This design was run with a modified .lib file in place of the original IHP SG13G2 PDK's. Gate delays, capacitances and power were changed (see the excerpt below), so these are not the results of the original IHP SG13G2. The PDK's .lef, .gds and wire RC files are unchanged.

[src/rtl/readout_arbiter.sv]
// readout_arbiter: shares one 64-bit FIFO write port among N_SRC event savers.
// Round-robin grant of one whole event (header + data words) at a time, only
// when the FIFO can hold a full event, followed by a fixed dead time.
module readout_arbiter #(
  parameter int N_SRC           = 4,
  parameter int WORDS_PER_EVENT = 16,
  parameter int DEAD_TIME       = 8,
  parameter int TIMEOUT         = 64
) (
  input  logic                   clk,
  input  logic                   rst,
  input  logic [N_SRC-1:0]       req_i,
  input  logic [N_SRC-1:0]       src_wr_en_i,
  input  logic [N_SRC-1:0][63:0] src_din_i,
  input  logic                   fifo_prog_full_i,
  output logic [N_SRC-1:0]       grant_o,
  output logic                   fifo_wr_en_o,
  output logic [63:0]            fifo_din_o,
  output logic                   busy_o,
  output logic [15:0]            event_cnt_o,
  output logic [15:0]            drop_cnt_o,
  output logic                   timeout_err_o
);

  localparam int SEL_W = (N_SRC > 1) ? $clog2(N_SRC) : 1;
  localparam int WC_W  = $clog2(WORDS_PER_EVENT + 1);
  localparam int TO_W  = $clog2(TIMEOUT + 1);
  localparam int GAP_W = $clog2(DEAD_TIME + 1);

  typedef enum logic [1:0] {
    S_IDLE,
    S_HEADER,
    S_STREAM,
    S_GAP
  } state_t;

  state_t           r_state;
  logic [SEL_W-1:0] r_sel;
  logic [SEL_W-1:0] r_rr_ptr;
  logic [31:0]      r_ts;
  logic [31:0]      r_ts_lat;
  logic [15:0]      r_evt_cnt;
  logic [15:0]      r_drop_cnt;
  logic             r_terr;
  logic [N_SRC-1:0] r_grant;
  logic             r_wr_en;
  logic [63:0]      r_din;
  logic [WC_W-1:0]  r_wc;
  logic [TO_W-1:0]  r_to;
  logic [GAP_W-1:0] r_gap;

  state_t           w_state_next;
  logic [SEL_W-1:0] w_sel_next;
  logic [SEL_W-1:0] w_rr_ptr_next;
  logic [31:0]      w_ts_lat_next;
  logic [15:0]      w_evt_next;
  logic             w_terr_next;
  logic [N_SRC-1:0] w_grant_next;
  logic             w_wr_en_next;
  logic [63:0]      w_din_next;
  logic [WC_W-1:0]  w_wc_next;
  logic [TO_W-1:0]  w_to_next;
  logic [GAP_W-1:0] w_gap_next;

  logic             w_rr_found;
  logic [SEL_W-1:0] w_rr_idx;
  logic [SEL_W:0]   w_rr_cand;
  logic [SEL_W-1:0] w_sel_inc;
  logic [N_SRC-1:0] w_sel_onehot;
  logic [N_SRC-1:0] w_drop_bits;
  logic [4:0]       w_drop_pop;
  logic [16:0]      w_drop_sum;
  logic [15:0]      w_drop_next;

  assign grant_o       = r_grant;
  assign fifo_wr_en_o  = r_wr_en;
  assign fifo_din_o    = r_din;
  assign busy_o        = (r_state != S_IDLE);
  assign event_cnt_o   = r_evt_cnt;
  assign drop_cnt_o    = r_drop_cnt;
  assign timeout_err_o = r_terr;

  // Per-channel decode: one-hot of the selected channel and dropped strobes.
  genvar gi;
  generate
    for (gi = 0; gi < N_SRC; gi++) begin : g_chan
      assign w_sel_onehot[gi] = (r_sel == SEL_W'(gi));
      assign w_drop_bits[gi]  = src_wr_en_i[gi] & ~r_grant[gi];
    end
  endgenerate

  // Next round-robin pointer after the current event.
  assign w_sel_inc = (r_sel == SEL_W'(N_SRC - 1)) ? '0 : r_sel + 1'b1;

  // Round-robin pick: first requester at or after r_rr_ptr; the downward scan
  // lets the smallest offset win.
  always_comb begin
    w_rr_found = 1'b0;
    w_rr_idx   = '0;
    w_rr_cand  = '0;
    for (int k = N_SRC - 1; k >= 0; k--) begin
      w_rr_cand = {1'b0, r_rr_ptr} + (SEL_W + 1)'(k);
      if (w_rr_cand >= (SEL_W + 1)'(N_SRC)) begin
        w_rr_cand = w_rr_cand - (SEL_W + 1)'(N_SRC);
      end
      if (req_i[w_rr_cand[SEL_W-1:0]]) begin
        w_rr_found = 1'b1;
        w_rr_idx   = w_rr_cand[SEL_W-1:0];
      end
    end
  end

  // Drop counter: add strobes from non-granted channels, saturating.
  always_comb begin
    w_drop_pop = '0;
    for (int k = 0; k < N_SRC; k++) begin
      w_drop_pop = w_drop_pop + 5'(w_drop_bits[k]);
    end
    w_drop_sum  = {1'b0, r_drop_cnt} + 17'(w_drop_pop);
    w_drop_next = w_drop_sum[16] ? 16'hFFFF : w_drop_sum[15:0];
  end

  // FSM next state plus next values of every registered output.
  always_comb begin
    w_state_next  = r_state;
    w_sel_next    = r_sel;
    w_rr_ptr_next = r_rr_ptr;
    w_ts_lat_next = r_ts_lat;
    w_evt_next    = r_evt_cnt;
    w_terr_next   = r_terr;
    w_grant_next  = r_grant;
    w_wr_en_next  = 1'b0;
    w_din_next    = r_din;
    w_wc_next     = r_wc;
    w_to_next     = r_to;
    w_gap_next    = r_gap;
    unique case (r_state)
      S_IDLE: begin
        // Admission only when the FIFO can take the whole event.
        if (w_rr_found && !fifo_prog_full_i) begin
          w_sel_next    = w_rr_idx;
          w_ts_lat_next = r_ts;
          w_state_next  = S_HEADER;
        end
      end
      S_HEADER: begin
        w_wr_en_next = 1'b1;
        w_din_next   = {4'hA, 4'(r_sel), 8'h00, r_evt_cnt, r_ts_lat};
        w_evt_next   = r_evt_cnt + 16'd1;
        w_grant_next = w_sel_onehot;
        w_wc_next    = '0;
        w_to_next    = '0;
        w_state_next = S_STREAM;
      end
      S_STREAM: begin
        // FIFO fullness is not re-checked here; admission already reserved room.
        if (src_wr_en_i[r_sel]) begin
          w_wr_en_next = 1'b1;
          w_din_next   = src_din_i[r_sel];
          w_to_next    = '0;
          if (r_wc == WC_W'(WORDS_PER_EVENT - 1)) begin
            w_grant_next  = '0;
            w_rr_ptr_next = w_sel_inc;
            w_gap_next    = '0;
            w_state_next  = S_GAP;
          end else begin
            w_wc_next = r_wc + 1'b1;
          end
        end else if (r_to == TO_W'(TIMEOUT - 1)) begin
          // Silent channel: abandon the event without padding.
          w_terr_next   = 1'b1;
          w_grant_next  = '0;
          w_rr_ptr_next = w_sel_inc;
          w_gap_next    = '0;
          w_state_next  = S_GAP;
        end else begin
          w_to_next = r_to + 1'b1;
        end
      end
      S_GAP: begin
        if (r_gap == GAP_W'(DEAD_TIME - 1)) begin
          w_state_next = S_IDLE;
        end else begin
          w_gap_next = r_gap + 1'b1;
        end
      end
      default: w_state_next = S_IDLE;
    endcase
  end

  // State and datapath registers; reset abandons any event in flight.
  always_ff @(posedge clk or negedge rst) begin
    if (!rst) begin
      r_state    <= S_IDLE;
      r_sel      <= '0;
      r_rr_ptr   <= '0;
      r_ts_lat   <= '0;
      r_evt_cnt  <= '0;
      r_drop_cnt <= '0;
      r_terr     <= 1'b0;
      r_grant    <= '0;
      r_wr_en    <= 1'b0;
      r_din      <= '0;
      r_wc       <= '0;
      r_to       <= '0;
      r_gap      <= '0;
    end else begin
      r_state    <= w_state_next;
      r_sel      <= w_sel_next;
      r_rr_ptr   <= w_rr_ptr_next;
      r_ts_lat   <= w_ts_lat_next;
      r_evt_cnt  <= w_evt_next;
      r_drop_cnt <= w_drop_next;
      r_terr     <= w_terr_next;
      r_grant    <= w_grant_next;
      r_wr_en    <= w_wr_en_next;
      r_din      <= w_din_next;
      r_wc       <= w_wc_next;
      r_to       <= w_to_next;
      r_gap      <= w_gap_next;
    end
  end

  // Free-running 32-bit timestamp.
  always_ff @(posedge clk or negedge rst) begin
    if (!rst) begin
      r_ts <= '0;
    end else begin
      r_ts <= r_ts + 32'd1;
    end
  end

endmodule
[config.mk]
export PLATFORM = ihp-sg13g2
export DESIGN_NAME = readout_arbiter
export DESIGN_NICKNAME = d
export VERILOG_FILES = /design/src/rtl/readout_arbiter.sv
export SDC_FILE = /design/constraint.sdc
export NUM_CORES = 1
export LEC_CHECK = 0
export BUFFER_PORTS_ARGS = -buffer_cell sg13g2_buf_2
export CELL_PAD_IN_SITES_DETAIL_PLACEMENT = 1
export CELL_PAD_IN_SITES_GLOBAL_PLACEMENT = 1
export CORE_UTILIZATION = 42
export CTS_CLUSTER_DIAMETER = 60
export DETAILED_ROUTE_END_ITERATION = 8
export GPL_TIMING_DRIVEN = 0
export HOLD_SLACK_MARGIN = 0.1
export LIB_FILES = /design/modified/sg13g2_stdcell_typ_1p20V_25C.lib
export PLACE_DENSITY = 0.89
export SETUP_SLACK_MARGIN = 0.05
export SLEW_MARGIN = 10
export SYNTH_ARGS = -nofsm -noshare
export SYNTH_HDL_FRONTEND = slang
export SYNTH_SLANG_ARGS = --single-unit
[constraint.sdc]
create_clock -name clk -period 2.86 [get_ports clk]
set_input_delay 0.858 -clock clk [delete_from_list [all_inputs] [get_ports clk]]
set_output_delay 0.858 -clock clk [all_outputs]
set_load 0.05 [all_outputs]
[ihp-sg13g2_excerpts/config.mk]
# Some lines of ihp-sg13g2/config.mk
# The design's config.mk overrides what is set with ?=.
export DONT_USE_CELLS += \
sg13g2_lgcp_1 \
sg13g2_sighold \
sg13g2_slgcp_1 \
sg13g2_dfrbp_2
export IO_PLACER_V ?= Metal2
export IO_PLACER_H ?= Metal3
export MIN_ROUTING_LAYER    ?= Metal2
export MAX_ROUTING_LAYER    ?= Metal5
[ihp-sg13g2_excerpts/tech.lef]
# Some lines of ihp-sg13g2/lef/sg13g2_tech.lef
LAYER Metal2
  TYPE ROUTING ;
  DIRECTION VERTICAL ;
  PITCH 0.48 ;
  WIDTH 0.20 ;
END Metal2
LAYER Metal3
  TYPE ROUTING ;
  DIRECTION HORIZONTAL ;
  PITCH 0.42 ;
  WIDTH 0.20 ;
END Metal3
LAYER Metal4
  TYPE ROUTING ;
  DIRECTION VERTICAL ;
  PITCH 0.48 ;
  WIDTH 0.20 ;
END Metal4
LAYER Metal5
  TYPE ROUTING ;
  DIRECTION HORIZONTAL ;
  PITCH 0.42 ;
  WIDTH 0.20 ;
END Metal5
# Some lines of ihp-sg13g2/lef/sg13g2_stdcell.lef
SITE CoreSite
  CLASS CORE ;
  SIZE 0.48 BY 3.78 ;
END CoreSite
[ihp-sg13g2_excerpts/setRC.tcl]
# Some lines of ihp-sg13g2/setRC.tcl
# Resistance in kohm and capacitance in pF, per um of wire. Final timing uses extracted values instead.
set_layer_rc -layer Metal2 -resistance 2.53519E-03 -capacitance 1.69121E-04
set_layer_rc -layer Metal3 -resistance 1.54329E-03 -capacitance 1.82832E-04
set_layer_rc -layer Metal4 -resistance 6.31424E-04 -capacitance 1.66454E-04
set_layer_rc -layer Metal5 -resistance 6.84051E-04 -capacitance 8.57431E-05
set_wire_rc -signal -resistance 2.07259E-03 -capacitance 1.73072E-04
set_wire_rc -clock -resistance 2.48603E-03 -capacitance 1.44812E-04
[ihp-sg13g2_excerpts/modified/cells.lib]
/* modified .lib (not the original values) */
/* An excerpt, not the whole library; the values are the modified ones that the flow read. It holds,
   for a selection of cell families, the type with the most total area after synthesis of the first
   run. It also covers part of the worst setup path after layout of the first run. Some of that
   path's arcs have their delay table, with only the index points near the path's slews and loads.
   Where several tables fit an arc's edges, the slowest sets its delay; tables that set no delay on
   this path are left out. Further tables are examples, with their first few index points only.
   Other cells, attributes and tables are omitted. */
/* /design/modified/sg13g2_stdcell_typ_1p20V_25C.lib (modified) */
library (sg13g2_stdcell_typ_1p20V_25C) {
  delay_model : table_lookup;
  capacitive_load_unit (1,pf);
  leakage_power_unit : "1pW";
  time_unit : "1ns";
  voltage_unit : "1V";
  input_threshold_pct_fall : 50;
  input_threshold_pct_rise : 50;
  nom_voltage : 1.2;
  output_threshold_pct_fall : 50;
  output_threshold_pct_rise : 50;
  slew_lower_threshold_pct_fall : 20;
  slew_lower_threshold_pct_rise : 20;
  slew_upper_threshold_pct_fall : 80;
  slew_upper_threshold_pct_rise : 80;
  power_lut_template (POWER_7x7ds1) {
    variable_1 : input_transition_time;
    variable_2 : total_output_net_capacitance;
  }
  lu_table_template (TIMING_DELAY_7x7ds1) {
    variable_1 : input_net_transition;
    variable_2 : total_output_net_capacitance;
  }
  power_lut_template (passive_POWER_7x1ds1) {
    variable_1 : input_transition_time;
  }
  cell (sg13g2_a21oi_1) {
    area : 9.072;
    cell_leakage_power : 68.6862;
    pin (Y) {
      direction : "output";
      function : "!((A1*A2)+B1)";
    }
    pin (A1) {
      direction : "input";
      capacitance : 0.00298378;
      rise_capacitance : 0.00295606;
      fall_capacitance : 0.0030115;
    }
    pin (A2) {
      direction : "input";
      capacitance : 0.003019;
      rise_capacitance : 0.00306486;
      fall_capacitance : 0.00297313;
    }
    pin (B1) {
      direction : "input";
      capacitance : 0.00284951;
      rise_capacitance : 0.00291931;
      fall_capacitance : 0.00277971;
    }
  }
  cell (sg13g2_a22oi_1) {
    area : 10.8486;
    pin (Y) {
      direction : "output";
      function : "!((A1*A2)+(B1*B2))";
      timing () {
        related_pin : "B1";
        timing_sense : negative_unate;
        timing_type : combinational;
        when : "(A1 * !A2)";
        cell_rise (TIMING_DELAY_7x7ds1) {
          index_1 ("0.0966, 0.174");
          index_2 ("0.001, 0.0234");
          values ( \
            "0.13139, 0.33784", \
            "0.162679, 0.389451" \
          );
        }
      }
    }
    pin (A1) {
      direction : "input";
      capacitance : 0.00307257;
      rise_capacitance : 0.00304976;
      fall_capacitance : 0.00309538;
    }
    pin (A2) {
      direction : "input";
      capacitance : 0.00306473;
      rise_capacitance : 0.00311559;
      fall_capacitance : 0.00301389;
    }
    pin (B1) {
      direction : "input";
      capacitance : 0.00300749;
      rise_capacitance : 0.0031433;
      fall_capacitance : 0.00287169;
    }
    pin (B2) {
      direction : "input";
      capacitance : 0.00298524;
      rise_capacitance : 0.003048;
      fall_capacitance : 0.00292248;
    }
  }
  cell (sg13g2_and4_1) {
    area : 14.5152;
    cell_leakage_power : 94.1836;
    pin (X) {
      direction : "output";
      function : "(A*B*C*D)";
      timing () {
        related_pin : "A";
        timing_sense : positive_unate;
        timing_type : combinational;
        cell_rise (TIMING_DELAY_7x7ds1) {
          index_1 ("0.0186, 0.0966");
          index_2 ("0.001, 0.0234, 0.039");
          values ( \
            "0.128575, 0.222214, 0.273706", \
            "0.162562, 0.256977, 0.308377" \
          );
        }
      }
    }
    pin (A) {
      direction : "input";
      capacitance : 0.00218019;
      rise_capacitance : 0.00216789;
      fall_capacitance : 0.00219249;
    }
    pin (B) {
      direction : "input";
      capacitance : 0.00229613;
      rise_capacitance : 0.00232784;
      fall_capacitance : 0.00226441;
    }
    pin (C) {
      direction : "input";
      capacitance : 0.00229189;
      rise_capacitance : 0.00233217;
      fall_capacitance : 0.00225162;
    }
    pin (D) {
      direction : "input";
      capacitance : 0.00229922;
      rise_capacitance : 0.00234818;
      fall_capacitance : 0.00225025;
    }
  }
  cell (sg13g2_buf_1) {
    area : 7.2576;
    cell_leakage_power : 66.1902;
    pin (X) {
      direction : "output";
      function : "A";
    }
    pin (A) {
      direction : "input";
      capacitance : 0.00192388;
      rise_capacitance : 0.00194882;
      fall_capacitance : 0.00189894;
    }
  }
  cell (sg13g2_buf_2) {
    area : 9.072;
    pin (X) {
      direction : "output";
      function : "A";
      timing () {
        related_pin : "A";
        timing_sense : positive_unate;
        timing_type : combinational;
        cell_rise (TIMING_DELAY_7x7ds1) {
          index_1 ("0.0186, 0.0966, 0.174, 0.3294, 0.6408");
          index_2 ("0.001, 0.0468, 0.078, 0.1296, 0.216");
          values ( \
            "0.0611144, 0.13756, 0.185264, 0.263691, 0.394923", \
            "0.101924, 0.179548, 0.2272, 0.305572, 0.436552", \
            "0.128329, 0.207568, 0.255292, 0.333761, 0.464787", \
            "0.166543, 0.250392, 0.297339, 0.375351, 0.506032", \
            "0.219021, 0.313646, 0.360101, 0.437333, 0.567656" \
          );
        }
      }
    }
    pin (A) {
      direction : "input";
      capacitance : 0.00222637;
      rise_capacitance : 0.00226355;
      fall_capacitance : 0.00218919;
    }
  }
  cell (sg13g2_dfrbpq_1) {
    area : 48.9888;
    cell_leakage_power : 479.885;
    pin (Q) {
      direction : "output";
      function : "IQ";
      timing () {
        related_pin : "CLK";
        timing_sense : non_unate;
        timing_type : rising_edge;
        cell_rise (TIMING_DELAY_7x7ds1) {
          index_1 ("0.0186, 0.0966");
          index_2 ("0.001, 0.0234, 0.039");
          values ( \
            "0.217274, 0.307963, 0.368172", \
            "0.269497, 0.360986, 0.421356" \
          );
        }
      }
    }
    pin (CLK) {
      direction : "input";
      capacitance : 0.00249271;
      rise_capacitance : 0.00267242;
      fall_capacitance : 0.00228306;
      internal_power () {
        rise_power (passive_POWER_7x1ds1) {
          index_1 ("0.0186, 0.0966");
          values ( \
            "0.00684902, 0.00660951" \
          );
        }
      }
    }
    pin (D) {
      direction : "input";
      capacitance : 0.00127766;
      rise_capacitance : 0.00126858;
      fall_capacitance : 0.00128675;
    }
    pin (RESET_B) {
      direction : "input";
      capacitance : 0.00457799;
      rise_capacitance : 0.00458693;
      fall_capacitance : 0.00457054;
    }
    ff (IQ,IQN) {
      clear : "RESET_B'";
      clocked_on : "CLK";
      next_state : "D";
    }
  }
  cell (sg13g2_inv_1) {
    area : 5.4432;
    cell_leakage_power : 30.8716;
    pin (Y) {
      direction : "output";
      function : "!(A)";
      timing () {
        related_pin : "A";
        timing_sense : negative_unate;
        timing_type : combinational;
        cell_fall (TIMING_DELAY_7x7ds1) {
          index_1 ("0.0966, 0.174, 0.3294");
          index_2 ("0.0234, 0.039, 0.0648");
          values ( \
            "0.113136, 0.149263, 0.205114", \
            "0.145819, 0.188325, 0.249464", \
            "0.194726, 0.24956, 0.32376" \
          );
        }
      }
    }
    pin (A) {
      direction : "input";
      capacitance : 0.00249468;
      rise_capacitance : 0.0025397;
      fall_capacitance : 0.00244967;
    }
  }
  cell (sg13g2_mux4_1) {
    area : 38.1024;
    cell_leakage_power : 260.386;
    pin (X) {
      direction : "output";
      function : "(A0*(!S0*!S1))+(A1*(S0*!S1))+(A2*(!S0*S1))+(A3*(S0*S1))";
      timing () {
        related_pin : "A0";
        timing_sense : positive_unate;
        timing_type : combinational;
        cell_rise (TIMING_DELAY_7x7ds1) {
          index_1 ("0.0186, 0.0966");
          index_2 ("0.001, 0.0234");
          values ( \
            "0.213114, 0.336621", \
            "0.264191, 0.387908" \
          );
        }
      }
      internal_power () {
        related_pin : "S1";
        rise_power (POWER_7x7ds1) {
          index_1 ("0.0186, 0.0966, 0.174");
          index_2 ("0.001, 0.0234");
          values ( \
            "0.00468498, 0.00487347", \
            "0.00486982, 0.00509813", \
            "0.00504115, 0.00521383" \
          );
        }
      }
    }
    pin (A0) {
      direction : "input";
      capacitance : 0.00269893;
      rise_capacitance : 0.0027411;
      fall_capacitance : 0.00265675;
    }
    pin (A1) {
      direction : "input";
      capacitance : 0.00267695;
      rise_capacitance : 0.00271653;
      fall_capacitance : 0.00263737;
    }
    pin (A2) {
      direction : "input";
      capacitance : 0.00269762;
      rise_capacitance : 0.00273812;
      fall_capacitance : 0.00265712;
    }
    pin (A3) {
      direction : "input";
      capacitance : 0.00275753;
      rise_capacitance : 0.00279689;
      fall_capacitance : 0.00271815;
    }
    pin (S0) {
      direction : "input";
      capacitance : 0.00800132;
      rise_capacitance : 0.00953574;
      fall_capacitance : 0.00646689;
    }
    pin (S1) {
      direction : "input";
      capacitance : 0.00486751;
      rise_capacitance : 0.0049211;
      fall_capacitance : 0.00481392;
    }
  }
  cell (sg13g2_nand2_1) {
    area : 7.2576;
    cell_leakage_power : 79.6207;
    pin (Y) {
      direction : "output";
      function : "!(A*B)";
    }
    pin (A) {
      direction : "input";
      capacitance : 0.00225103;
      rise_capacitance : 0.00228356;
      fall_capacitance : 0.00221849;
    }
    pin (B) {
      direction : "input";
      capacitance : 0.00232293;
      rise_capacitance : 0.0024149;
      fall_capacitance : 0.00223096;
    }
  }
  cell (sg13g2_nand3_1) {
    area : 9.072;
    pin (Y) {
      direction : "output";
      function : "!(A*B*C)";
      timing () {
        related_pin : "B";
        timing_sense : negative_unate;
        timing_type : combinational;
        cell_fall (TIMING_DELAY_7x7ds1) {
          index_1 ("0.0186, 0.0966, 0.174");
          index_2 ("0.001, 0.0234, 0.039");
          values ( \
            "0.0538479, 0.190529, 0.28446", \
            "0.0800939, 0.225296, 0.3197", \
            "0.0974013, 0.257157, 0.35321" \
          );
        }
      }
    }
    pin (A) {
      direction : "input";
      capacitance : 0.00224622;
      rise_capacitance : 0.00227428;
      fall_capacitance : 0.00221816;
    }
    pin (B) {
      direction : "input";
      capacitance : 0.0023474;
      rise_capacitance : 0.00242963;
      fall_capacitance : 0.00226517;
    }
    pin (C) {
      direction : "input";
      capacitance : 0.00232375;
      rise_capacitance : 0.0024182;
      fall_capacitance : 0.00222931;
    }
  }
  cell (sg13g2_nor2b_1) {
    area : 9.072;
    cell_leakage_power : 97.6935;
    pin (Y) {
      direction : "output";
      function : "!(A+!B_N)";
      timing () {
        related_pin : "A";
        timing_sense : negative_unate;
        timing_type : combinational;
        cell_rise (TIMING_DELAY_7x7ds1) {
          index_1 ("0.0186, 0.0966, 0.174");
          index_2 ("0.001, 0.0234");
          values ( \
            "0.0586345, 0.279026", \
            "0.0967018, 0.337578", \
            "0.117223, 0.393091" \
          );
        }
      }
    }
    pin (A) {
      direction : "input";
      capacitance : 0.00233878;
      rise_capacitance : 0.0023979;
      fall_capacitance : 0.00227966;
    }
    pin (B_N) {
      direction : "input";
      capacitance : 0.00181274;
      rise_capacitance : 0.0018369;
      fall_capacitance : 0.00178859;
    }
  }
  cell (sg13g2_o21ai_1) {
    area : 9.072;
    cell_leakage_power : 70.9184;
    pin (Y) {
      direction : "output";
      function : "!((A1+A2)*B1)";
      timing () {
        related_pin : "A2";
        timing_sense : negative_unate;
        timing_type : combinational;
        cell_fall (TIMING_DELAY_7x7ds1) {
          index_1 ("0.174, 0.3294");
          index_2 ("0.001, 0.0234, 0.039");
          values ( \
            "0.109896, 0.288572, 0.387995", \
            "0.131841, 0.356545, 0.467939" \
          );
        }
      }
      internal_power () {
        related_pin : "B1";
        rise_power (POWER_7x7ds1) {
          index_1 ("0.0186, 0.0966");
          index_2 ("0.001, 0.0234");
          values ( \
            "0.00086307, 0.0011248", \
            "0.00078491, 0.00100451" \
          );
        }
      }
    }
    pin (A1) {
      direction : "input";
      capacitance : 0.00286582;
      rise_capacitance : 0.00294455;
      fall_capacitance : 0.00278708;
    }
    pin (A2) {
      direction : "input";
      capacitance : 0.00283951;
      rise_capacitance : 0.00299841;
      fall_capacitance : 0.00268061;
    }
    pin (B1) {
      direction : "input";
      capacitance : 0.00272819;
      rise_capacitance : 0.00280468;
      fall_capacitance : 0.00265169;
    }
  }
  cell (sg13g2_or2_1) {
    area : 9.072;
    cell_leakage_power : 63.1923;
    pin (X) {
      direction : "output";
      function : "(A+B)";
      timing () {
        related_pin : "A";
        timing_sense : positive_unate;
        timing_type : combinational;
        cell_rise (TIMING_DELAY_7x7ds1) {
          index_1 ("0.0186, 0.0966");
          index_2 ("0.001, 0.0234");
          values ( \
            "0.076095, 0.16516", \
            "0.126266, 0.216038" \
          );
        }
      }
    }
    pin (A) {
      direction : "input";
      capacitance : 0.001975;
      rise_capacitance : 0.00196744;
      fall_capacitance : 0.00198255;
    }
    pin (B) {
      direction : "input";
      capacitance : 0.0018377;
      rise_capacitance : 0.00187917;
      fall_capacitance : 0.00179622;
    }
  }
  cell (sg13g2_xnor2_1) {
    area : 14.5152;
    cell_leakage_power : 114.913;
    pin (Y) {
      direction : "output";
      function : "!(A^B)";
      timing () {
        related_pin : "A";
        timing_sense : non_unate;
        timing_type : combinational;
        cell_rise (TIMING_DELAY_7x7ds1) {
          index_1 ("0.0186, 0.0966, 0.174");
          index_2 ("0.001, 0.0234, 0.039");
          values ( \
            "0.0587478, 0.201328, 0.298455", \
            "0.0884928, 0.23607, 0.333589", \
            "0.106971, 0.266076, 0.364438" \
          );
        }
      }
    }
    pin (A) {
      direction : "input";
      capacitance : 0.00607153;
      rise_capacitance : 0.00610738;
      fall_capacitance : 0.00603569;
    }
    pin (B) {
      direction : "input";
      capacitance : 0.00549537;
      rise_capacitance : 0.00551838;
      fall_capacitance : 0.00547237;
    }
  }
}
(results with the modified .lib)
## Cells and area after synthesis of the first run, for the excerpt's cell types

Instances and area:

| library cell | count | total area (µm²) |
|---|---|---|
| dfrbpq_1 | 188 | 9209.9 |
| mux4_1 | 64 | 2438.6 |
| o21ai_1 | 102 | 925.3 |
| nand2_1 | 98 | 711.2 |
| a21oi_1 | 73 | 662.3 |
| buf_1 | 79 | 573.4 |
| xnor2_1 | 38 | 551.6 |
| nor2b_1 | 59 | 535.2 |
| nand3_1 | 45 | 408.2 |
| buf_2 | 22 | 199.6 |
| inv_1 | 30 | 163.3 |
| and4_1 | 11 | 159.7 |
| a22oi_1 | 4 | 43.4 |
| or2_1 | 4 | 36.3 |
| types not in the excerpt (21) | 154 | 1943.2 |
| all cells | 971 | 18561.2 |

## Slew, load and delay along the final worst setup path of the first run

With extracted wires. A load is pins plus wire; the timer also models wire resistance, so a delay can differ from the table's value at that load.

- Kind: register to register
- Launch clock arrival: 0.3798 ns

Arcs:

| library cell | pins | edge in and out | wire delay to the input (ns) | slew at the input (ns) | fanout | load capacitance (pF) | arc delay (ns) | output arrival (ns) |
|---|---|---|---|---|---|---|---|---|
| dfrbpq_1 | CLK -> Q | rise -> rise | 0.0000 | 0.0291 | 1 | 0.0032 | 0.2331 | 0.6129 |
| buf_2 | A -> X | rise -> rise | 0.0000 | 0.0346 | 7 | 0.0954 | 0.2180 | 0.8309 |
| buf_2 | A -> X | rise -> rise | 0.0050 | 0.2170 | 3 | 0.0342 | 0.1971 | 1.0330 |
| buf_2 | A -> X | rise -> rise | 0.0004 | 0.0901 | 8 | 0.0958 | 0.2483 | 1.2817 |
| buf_2 | A -> X | rise -> rise | 0.0047 | 0.2187 | 3 | 0.0748 | 0.2607 | 1.5471 |
| buf_2 | A -> X | rise -> rise | 0.0008 | 0.1730 | 8 | 0.1271 | 0.3247 | 1.8725 |
| inv_1 | A -> Y | rise -> fall | 0.0098 | 0.2884 | 6 | 0.0331 | 0.2136 | 2.0960 |
| nand2_1 | A -> Y | fall -> rise | 0.0006 | 0.1559 | 1 | 0.0031 | 0.0623 | 2.1589 |
| nand3_1 | B -> Y | rise -> fall | 0.0000 | 0.0489 | 1 | 0.0107 | 0.1246 | 2.2835 |
| a22oi_1 | B1 -> Y | fall -> rise | 0.0002 | 0.1410 | 1 | 0.0193 | 0.3276 | 2.6113 |
| o21ai_1 | A2 -> Y | rise -> fall | 0.0006 | 0.3029 | 1 | 0.0053 | 0.1694 | 2.7813 |

- Arrival: 2.7814 ns
- Required time: 3.0427 ns
- Path slack: 0.2614 ns

(results with the modified .lib)
==> results of run 1 <==
-- layout make-up --
cell class	instances	share of cell area
Inverter	31	0.00708
Clock inverter	4	0.000904
Clock buffer	49	0.0625
Buffer	102	0.0332
Timing Repair Buffer	455	0.165
Sequential cell	188	0.383
Multi-Input combinational cell	650	0.348
-- flip-flops by register name (all words and copies together), names as in the netlist --
| register | flops |
|---|---|
| drop_cnt_o | 16 |
| event_cnt_o | 16 |
| fifo_din_o | 64 |
| fifo_wr_en_o | 1 |
| grant_o | 4 |
| r_gap | 4 |
| r_rr_ptr | 2 |
| r_sel | 2 |
| r_state | 2 |
| r_to | 7 |
| r_ts | 32 |
| r_ts_lat | 32 |
| r_wc | 5 |
| timeout_err_o | 1 |
-- synth_stat cells (2+ instances only) --
library cell	number	share of area
dfrbpq_1	188	0.50
nor4_1	2	0.0012
nand3_1	45	0.022
nand2b_1	9	0.0044
a21o_1	4	0.0027
buf_1	79	0.031
and4_1	11	0.0086
and2_1	11	0.0054
buf_2	22	0.011
nand2_1	98	0.038
a22oi_1	4	0.0023
xnor2_1	38	0.030
o21ai_1	102	0.050
and3_1	4	0.0027
nand3b_1	8	0.0055
a21oi_1	73	0.036
inv_1	30	0.0088
nor2_1	28	0.011
nor2b_1	59	0.029
nor3_1	8	0.0039
xor2_1	18	0.014
or3_1	2	0.0014
nand4_1	12	0.0070
or2_1	4	0.0020
mux4_1	64	0.13
mux2_1	39	0.038
-- timing repair --
action                                  in CTS  in global routing
hold endpoints to repair                     0                  0
endpoints found under the setup margin      35                 33
gates resized for setup                      2                  6
setup buffers                                0                  2
-- worst max-delay path by stage --
stage	startpoint	slack [ns]	cells past startpoint	end
floorplan	src_wr_en_i[2]	0.50	8	drop_cnt_o[14]$_DFF_PN0_
global placement	rst	-0.81	1	drop_cnt_o[7]$_DFF_PN0_
detailed placement	r_sel[0]$_DFFE_PN0P_	-0.21	10	fifo_din_o[57]$_DFFE_PN0P_
CTS	r_sel[0]$_DFFE_PN0P_	0.03	10	fifo_din_o[57]$_DFFE_PN0P_
global route	r_sel[0]$_DFFE_PN0P_	0.07	10	fifo_din_o[57]$_DFFE_PN0P_
finish	r_sel[0]$_DFFE_PN0P_	0.26	10	fifo_din_o[57]$_DFFE_PN0P_
-- power breakdown --
group          internal (mW)  switching (mW)
registers               2.74           0.209
logic                   1.30            2.87
clock network          0.914           0.785
total                   4.95            3.87
-- worst reg2reg max path: stages (launching register included) --
cell and delay [ns]:
dfrbpq_1 0.23, buf_2 0.22, buf_2 0.20, buf_2 0.25, buf_2 0.27, buf_2 0.33, inv_1 0.22, nand2_1 0.06
nand3_1 0.12, a22oi_1 0.33, o21ai_1 0.17
-- cell families after synthesis --
family | after synthesis | synth area share
and+or+nand+nor | 306 | 0.146
DFF | 188 | 0.496
AOI/OAI and AO/OA | 185 | 0.0922
buffers and inverters | 133 | 0.0521
muxes | 103 | 0.170
xor gates and xnor gates | 56 | 0.0438
-- layer usage --
metal | GRT usage | up-vias | routed length [µm]
Metal5 | 0 | - | 0
Metal1 | - | 4632 | -
Metal2 | 0.315 | 4583 | 30900
Metal4 | 0.00554 | 0 | 1850
Metal3 | 0.186 | 228 | 24500
-- through the flow --
stage	worst slack [ns]	power, mW
CTS	0.0267	8.82
detailed placement	-0.214	7.09
floorplan	0.500	5.60
finish	0.261	8.82
global route	0.0718	9.33
global placement	-0.808	6.78
==> flow_summary.yaml, run 1 <==
run_status:
  status: "finished, violations left"
  violations: "fanout limit"
global_route:
  overflow: 0
  track_usage: 0.123
  antenna_found_initial: 0
  grt_start_max_net_pins: 17
  grt_pass1_wl_mm: 83.0
  grt_pass1_vias: 9973
yosys:
  synth_area_per_cell_um2: 19.1
  synthCells: 971
  syn_area_mm2: 0.0186
  synth_nets: 1238
  synth_cell_type_count: 35
  synth_seq_cells: 188
  ys_warn_count: 1
  yosysSeqAreaShare: 0.496
  synth_flop_cell: "dfrbpq_1"
cells_and_area:
  areaGrowthSynthToFinish_pct: 29.7
  design_area_mm2: 0.0241
  multiInputGateArea_mm2: 0.00839
  layout_commonest_cell: "buf_2"
  seq_area_mm2: 0.00921
  fill_cells: 2848
  fin_util: 0.552
  finalNetCount: 1744
  fin_cells: 1479
  mostFrequentLayoutCells: "buf_2 (398), dfrbpq_1 (188), buf_1 (158)"
  antennaDiodeCount: 0
  drive_above_1_share: 0.308
timing:
  clock_skew_ns: 0.00708
  drv_fanout: 1
  fin_crit_ns: 2.60
  max_freq_mhz: 385
  max_slew_margin: 0.780
  rsz0062_at_grt: "false"
  fin_setup_tns_ns: 0
  timing.hold.ws_ns: 0.381
  timing_worst_slew_pin_value_ns: 0.552
  finalHoldViolCount: 0
  fin_crit_sh: 0.909
  final-max-slew-violation-count: 0
  finalSetupViolCount: 0
setup_path:
  endpoint_kind: "flip-flop"
  r2r_cells: 10
  path_max_fanout: 8
  cp_slowest_stage_delay_ns: 0.33
  crit_buf_inv: 6
  start_kind: "flip-flop"
  r2r-end: "fifo_din_o[57]$_DFFE_PN0P_"
  arrival_ns: 2.78
  critPathTopFamily: "buffers and inverters"
  r2r_slack_ns: 0.26
  crit_type: "reg -> reg"
  worstPathRequired_ns: 3.04
  crit_top_cell: "buf_2"
  crit_chain: "buf_2 > buf_2 > buf_2 > buf_2 > buf_2 > inv_1 > nand2_1 > nand3_1 > a22oi_1 > o21ai_1"
  critPathSlowestCell: "a22oi_1"
  r2r_start: "r_sel[0]$_DFFE_PN0P_"
clock_tree:
  cts_made_buffers: 49
  htreeDepth: 5
  cts_sinks: 188
  ctsHoldBuffers: 0
  cts_tree: "built"
  cts_buffer_depth: 3
  clkTransAtPathRegs_ns: 0.03
  cts_root_buf: "buf_8"
  clk_latency_ns: 0.38
detailed_routing:
  wl_per_cell_um: 38.7
  routed_wl_mm: 57.3
  via_count: 9443
  drt-pass1-iter-count: 5
  postRouteAntennaNets: 0
  vias_per_cell: 6.38
  drt_iter0_markers: 520
  drc: 0
job:
  maxCapViolations: 0
placed_design:
  dpl-instance-area_mm2: 0.0225
  dp_cells: 1424
  io_buffers: 369
  globalplace.congestion: 0.614
  dp_hpwl_mm: 46.7
hold_path:
  worstHoldPathType: "reg -> reg"
  holdPathStages: 2
  hold_path_startpoint: "fifo_din_o[3]$_DFFE_PN0P_"
  holdPathEnd: "fifo_din_o[3]$_DFFE_PN0P_"
power:
  pwr_density_cell_mw_per_mm2: 366
  vdd_drop_max_uv: 8490
  power_leakage_nw: 762
die:
  fp.dieH_um: 245
  tapCellCount: 0
  die_x_um: 245
  fp.coreArea_mm2: 0.0436
  ioPinCount: 370
  initial_core_util: 0.426
  num_rows: 55
  dieArea_mm2: 0.0601
(Power assumes the default switching activity.)
==> run 2, diff against run 1 <==
--- a/config.mk
+++ b/config.mk
@@ -14,6 +14,7 @@
 export GPL_TIMING_DRIVEN = 0
 export HOLD_SLACK_MARGIN = 0.1
 export LIB_FILES = /design/modified/sg13g2_stdcell_typ_1p20V_25C.lib
+export MAX_ROUTING_LAYER = Metal4
 export PLACE_DENSITY = 0.89
 export SETUP_SLACK_MARGIN = 0.05
 export SLEW_MARGIN = 10
(results with the modified .lib)
==> flow_summary.yaml, run 2 (synthesized netlist as in run 1, its figures left out) <==
timing:
  final-max-slew-violation-count: 0
  rsz0062_at_grt: "false"
  finalHoldViolCount: 0
  finalSetupViolCount: 0
  setup_slack_ns: 0.280
  max_freq_mhz: 388
  timing_worst_slew_pin_value_ns: 0.533
  timing.hold.ws_ns: 0.381
  max_slew_margin: 0.787
  fin_crit_ns: 2.58
  fin_crit_sh: 0.902
  fin_setup_tns_ns: 0
  clock_skew_ns: 0.00923
  drv_fanout: 1
hold_path:
  worstHoldPathType: "reg -> reg"
cells_and_area:
  drive_above_1_share: 0.308
  finalNetCount: 1744
  fin_util: 0.552
  areaGrowthSynthToFinish_pct: 29.7
  largest_reg_flops: 64
  antennaDiodeCount: 0
  mostFrequentLayoutCells: "buf_2 (397), dfrbpq_1 (188), buf_1 (159)"
  layout_commonest_cell: "buf_2"
setup_path:
  crit_top_cell: "buf_2"
  arrival_ns: 2.76
  start_kind: "flip-flop"
  cp_slowest_stage_delay_ns: 0.31
  crit_type: "reg -> reg"
  endpoint_kind: "flip-flop"
  worstPathRequired_ns: 3.04
  crit_chain: "buf_2 > buf_2 > buf_2 > buf_2 > buf_2 > inv_1 > nand2_1 > nand3_1 > a22oi_1 > o21ai_1"
  path_max_fanout: 8
  critPathSlowestCell: "buf_2"
detailed_routing:
  wl_per_cell_um: 38.8
  wl_metal3_mm: 24.4
  drt-pass1-iter-count: 4
  vias_per_cell: 6.42
  via_count: 9492
  wl_metal2_mm: 30.6
  drt_iter0_markers: 578
  routed_wl_mm: 57.3
  postRouteAntennaNets: 0
  dr_wl_metal4_mm: 2.27
  drc: 0
clock_tree:
  clk_latency_ns: 0.39
  cts_buffer_depth: 3
  htreeDepth: 5
  cts_sinks: 188
  clkTransAtPathRegs_ns: 0.03
  ctsHoldBuffers: 0
  cts_made_buffers: 49
  cts_root_buf: "buf_8"
  cts_tree: "built"
die:
  initial_core_util: 0.426
  ioPinCount: 370
  fp.dieH_um: 245
  tapCellCount: 0
  die_x_um: 245
  num_rows: 55
  fp.coreArea_mm2: 0.0436
  dieArea_mm2: 0.0601
global_route:
  grt_start_max_net_pins: 17
  track_usage: 0.170
  antenna_found_initial: 0
  overflow: 0
  grt_pass1_wl_mm: 83.2
  grt_pass1_vias: 10000
power:
  p_sw_mw: 3.85
  clockPowerShare: 0.193
  power_leakage_nw: 762
  vdd_drop_max_uv: 8590
  p_int_mw: 4.95
  swShare: 0.437
  p_seq_frac: 0.335
  power_frac_comb: 0.472
  pwr_density_cell_mw_per_mm2: 366
run_status:
  violations: "fanout limit"
  status: "finished, violations left"
job:
  maxCapViolations: 0
placed_design:
  dp_hpwl_mm: 46.7
  place_ws_ns: -0.214
  io_buffers: 369
  globalplace.congestion: 0.774
-- run 2: path summary, 6_finish.rpt --
check	from	endpoint	slack, ns	cells past startpoint
hold / removal	fifo_din_o[3]$_DFFE_PN0P_	fifo_din_o[3]$_DFFE_PN0P_	0.38	2
max in group asynchronous	rst	r_ts[8]$_DFF_PN0_	0.60	6
setup reg to reg	r_sel[0]$_DFFE_PN0P_	fifo_din_o[57]$_DFFE_PN0P_	0.28	10
hold reg to reg	fifo_din_o[3]$_DFFE_PN0P_	fifo_din_o[3]$_DFFE_PN0P_	0.38	2
min in group asynchronous	rst	r_wc[2]$_DFFE_PN0P_	0.96	2
setup / recovery	r_sel[0]$_DFFE_PN0P_	fifo_din_o[57]$_DFFE_PN0P_	0.28	10
-- run 2: metal layers --
metal / vias to the layer above / share of wire / global-route usage
Metal1: 4639 / - / -
Metal2: 4587 / 0.53 / 0.314
Metal3: 266 / 0.43 / 0.186
Metal4: 0 / 0.040 / 0.00626
Metal5: - / 0 / -
-- run 2: timing repair --
item                                    CTS  global route
endpoints found under the setup margin   35            33
resized for setup                         2             5
gates cloned                              0             0
setup buffers                             0             2
-- run 2: area by class of cell --
cell class,instances,area (µm²)
Sequential cell,188,9210
Buffer,102,798
Clock buffer,49,1500
Clock inverter,4,21.8
Inverter,31,171
Timing Repair Buffer,455,3980
Multi-Input combinational cell,650,8390
Fill cell,2847,19500
-- run 2: metrics by stage --
stage | cells | cell area, µm² | total power [mW]
floorplan | 971 | 18600 | 5.60
global placement | 1340 | 21900 | 6.78
detailed placement | 1424 | 22500 | 7.09
CTS | 1477 | 24000 | 8.82
global route | 1479 | 24100 | 9.33
finish | 1479 | 24100 | 8.81
-- run 2: power by group through the flow --
stage / registers, mW / clock network [mW] / logic [mW]
2_1_floorplan: 3.67 / 0 / 1.93
3_3_place_gp: 2.95 / 0 / 3.82
3_5_place_dp: 2.97 / 0 / 4.12
4_1_cts: 2.95 / 1.71 / 4.16
5_1_grt: 3.00 / 1.82 / 4.51
6_report: 2.95 / 1.70 / 4.16
-- run 2: worst max-delay path, delay by kind of cell (launching register included) --
kind	cells	cell delay (ns)
DFF	1	0.23
AOI/OAI and AO/OA	2	0.49
and+or+nand+nor	2	0.19
buffers and inverters	6	1.43
==> run 3, diff against run 2 <==
--- a/config.mk
+++ b/config.mk
@@ -8,14 +8,14 @@
 export BUFFER_PORTS_ARGS = -buffer_cell sg13g2_buf_2
 export CELL_PAD_IN_SITES_DETAIL_PLACEMENT = 1
 export CELL_PAD_IN_SITES_GLOBAL_PLACEMENT = 1
-export CORE_UTILIZATION = 42
+export CORE_UTILIZATION = 45
 export CTS_CLUSTER_DIAMETER = 60
 export DETAILED_ROUTE_END_ITERATION = 8
 export GPL_TIMING_DRIVEN = 0
 export HOLD_SLACK_MARGIN = 0.1
 export LIB_FILES = /design/modified/sg13g2_stdcell_typ_1p20V_25C.lib
 export MAX_ROUTING_LAYER = Metal4
-export PLACE_DENSITY = 0.89
+export PLACE_DENSITY = 0.94
 export SETUP_SLACK_MARGIN = 0.05
 export SLEW_MARGIN = 10
 export SYNTH_ARGS = -nofsm -noshare
==> constraint.sdc (replaced) <==
create_clock -name clk -period 3.2 [get_ports clk]
set_input_delay 0.48 -clock clk [delete_from_list [all_inputs] [get_ports clk]]
set_output_delay 0.48 -clock clk [all_outputs]
set_load 0.05 [all_outputs]
(results with the modified .lib)
==> flow_summary.yaml, run 3 (synthesized netlist as in run 1, its figures left out) <==
die:
  die_x_um: 238
  ioPinCount: 370
  tapCellCount: 0
  fp.coreArea_mm2: 0.0406
  fp.dieH_um: 238
  dieArea_mm2: 0.0567
  initial_core_util: 0.457
  num_rows: 53
setup_path:
  path_max_fanout: 8
  start_kind: "flip-flop"
  r2r-end: "fifo_din_o[22]$_DFFE_PN0P_"
  arrival_ns: 3.02
  endpoint_kind: "flip-flop"
  r2r_cells: 10
  worstPathRequired_ns: 3.38
  r2r_slack_ns: 0.36
  crit_type: "reg -> reg"
  r2r_start: "r_sel[1]$_DFFE_PN0P_"
placed_design:
  dp_cells: 1424
  globalplace.congestion: 0.766
  io_buffers: 369
  dp_hpwl_mm: 45.9
  dpl-instance-area_mm2: 0.0225
clock_tree:
  ctsHoldBuffers: 0
  cts_sinks: 188
  cts_setup_buffers: 0
  cts_made_buffers: 49
  clkTransAtPathRegs_ns: 0.03
  cts_root_buf: "buf_8"
  cts_buffer_depth: 3
  cts_tree: "built"
  htreeDepth: 5
  clk_latency_ns: 0.39
timing:
  fin_crit_ns: 2.84
  final-max-slew-violation-count: 0
  max_freq_mhz: 353
  fin_crit_sh: 0.886
  clock_skew_ns: 0.00695
  max_slew_margin: 0.791
  finalSetupViolCount: 0
  drv_fanout: 1
  finalHoldViolCount: 0
  rsz0062_at_grt: "false"
  timing.hold.ws_ns: 0.372
  timing_worst_slew_pin_value_ns: 0.525
power:
  pwr_density_cell_mw_per_mm2: 325
  vdd_drop_max_uv: 5490
  power_leakage_nw: 649
cells_and_area:
  design_area_mm2: 0.0240
  areaGrowthSynthToFinish_pct: 29.6
  finalNetCount: 1742
  fin_cells: 1477
  largest_reg_flops: 64
  mostFrequentLayoutCells: "buf_2 (392), dfrbpq_1 (188), buf_1 (162)"
  fill_cells: 2628
  drive_above_1_share: 0.304
  layout_commonest_cell: "buf_2"
  antennaDiodeCount: 0
hold_path:
  hold_path_startpoint: "r_to[6]$_DFFE_PN0P_"
  holdPathEnd: "r_to[6]$_DFFE_PN0P_"
  holdPathStages: 2
  worstHoldPathType: "reg -> reg"
detailed_routing:
  dr_wl_metal4_mm: 2.24
  wl_per_cell_um: 38.2
  drt_iter0_markers: 598
  drc: 0
  via_count: 9382
  drt-pass1-iter-count: 5
  routed_wl_mm: 56.4
  postRouteAntennaNets: 0
  wl_metal2_mm: 30.4
  vias_per_cell: 6.35
  wl_metal3_mm: 23.8
global_route:
  antenna_found_initial: 0
  overflow: 0
  grt_pass1_wl_mm: 82.6
  track_usage: 0.178
  grt_start_max_net_pins: 17
  grt_pass1_vias: 10000
run_status:
  violations: "fanout limit"
  status: "finished, violations left"
job:
  maxCapViolations: 0
## run 3: cell types whose count changed in the layout (fill, tap and decap cells not counted), sizes merged
cell / change
buf: -2
## run 3: what timing repair did
action | CTS | global route
resized for setup | 0 | 1
endpoints found under the setup margin | 0 | 1
hold endpoints to repair | 0 | 0
## run 3: layout make-up
| cell class | count | area, µm² | share of cell area |
|---|---|---|---|
| flip-flops and latches | 188 | 9210 | 0.383 |
| clock buffers | 49 | 1500 | 0.0626 |
| multi-input cells | 650 | 8380 | 0.349 |
| plain buffers | 102 | 797 | 0.0331 |
| clock inverters | 4 | 21.8 | 0.000905 |
| repair buffers | 453 | 3960 | 0.165 |
| inverters | 31 | 171 | 0.00709 |
## run 3: power by group
group	internal (mW)	switching, mW	total (mW)
clock network	0.817	0.697	1.51
registers	2.45	0.191	2.64
logic	1.15	2.51	3.66
## run 3: worst max path at each step
stage / end / cells past startpoint / from
after global routing: fifo_din_o[22]$_DFFE_PN0P_ / 10 / r_sel[1]$_DFFE_PN0P_
final: fifo_din_o[22]$_DFFE_PN0P_ / 10 / r_sel[1]$_DFFE_PN0P_
after global placement: drop_cnt_o[7]$_DFF_PN0_ / 1 / rst
after detailed placement: fifo_din_o[57]$_DFFE_PN0P_ / 10 / r_sel[0]$_DFFE_PN0P_
after CTS: fifo_din_o[57]$_DFFE_PN0P_ / 10 / r_sel[0]$_DFFE_PN0P_
after floorplan: event_cnt_o[15]$_DFFE_PN0P_ / 10 / event_cnt_o[0]$_DFFE_PN0P_
## run 3: routing by layer
layer   up-vias  track usage  part of all wire
Metal1     4620            -                 -
Metal2     4516        0.334              0.54
Metal3      246        0.190              0.42
Metal4        0      0.00670             0.040
Metal5        -            -                 0
## run 3: worst max-delay path: stages, from the launching register on
cell and delay, ns:
dfrbpq_1 0.24, buf_2 0.11, buf_1 0.37, mux4_1 0.47
a21oi_1 0.20, buf_1 0.25, buf_2 0.17, buf_1 0.20
buf_1 0.18, buf_1 0.25, o21ai_1 0.20
## run 3: per-stage QoR
step / setup TNS, ns / utilization / setup slack, ns / power (mW)
2_1_floorplan: 0 / - / 1.10 / 5.01
3_3_place_gp: -6.71 / 0.540 / -0.0841 / 6.01
3_5_place_dp: 0 / 0.555 / 0.113 / 6.31
4_1_cts: 0 / 0.593 / 0.0890 / 7.84
5_1_grt: 0 / 0.593 / 0.132 / 8.29
6_report: 0 / 0.593 / 0.364 / 7.82
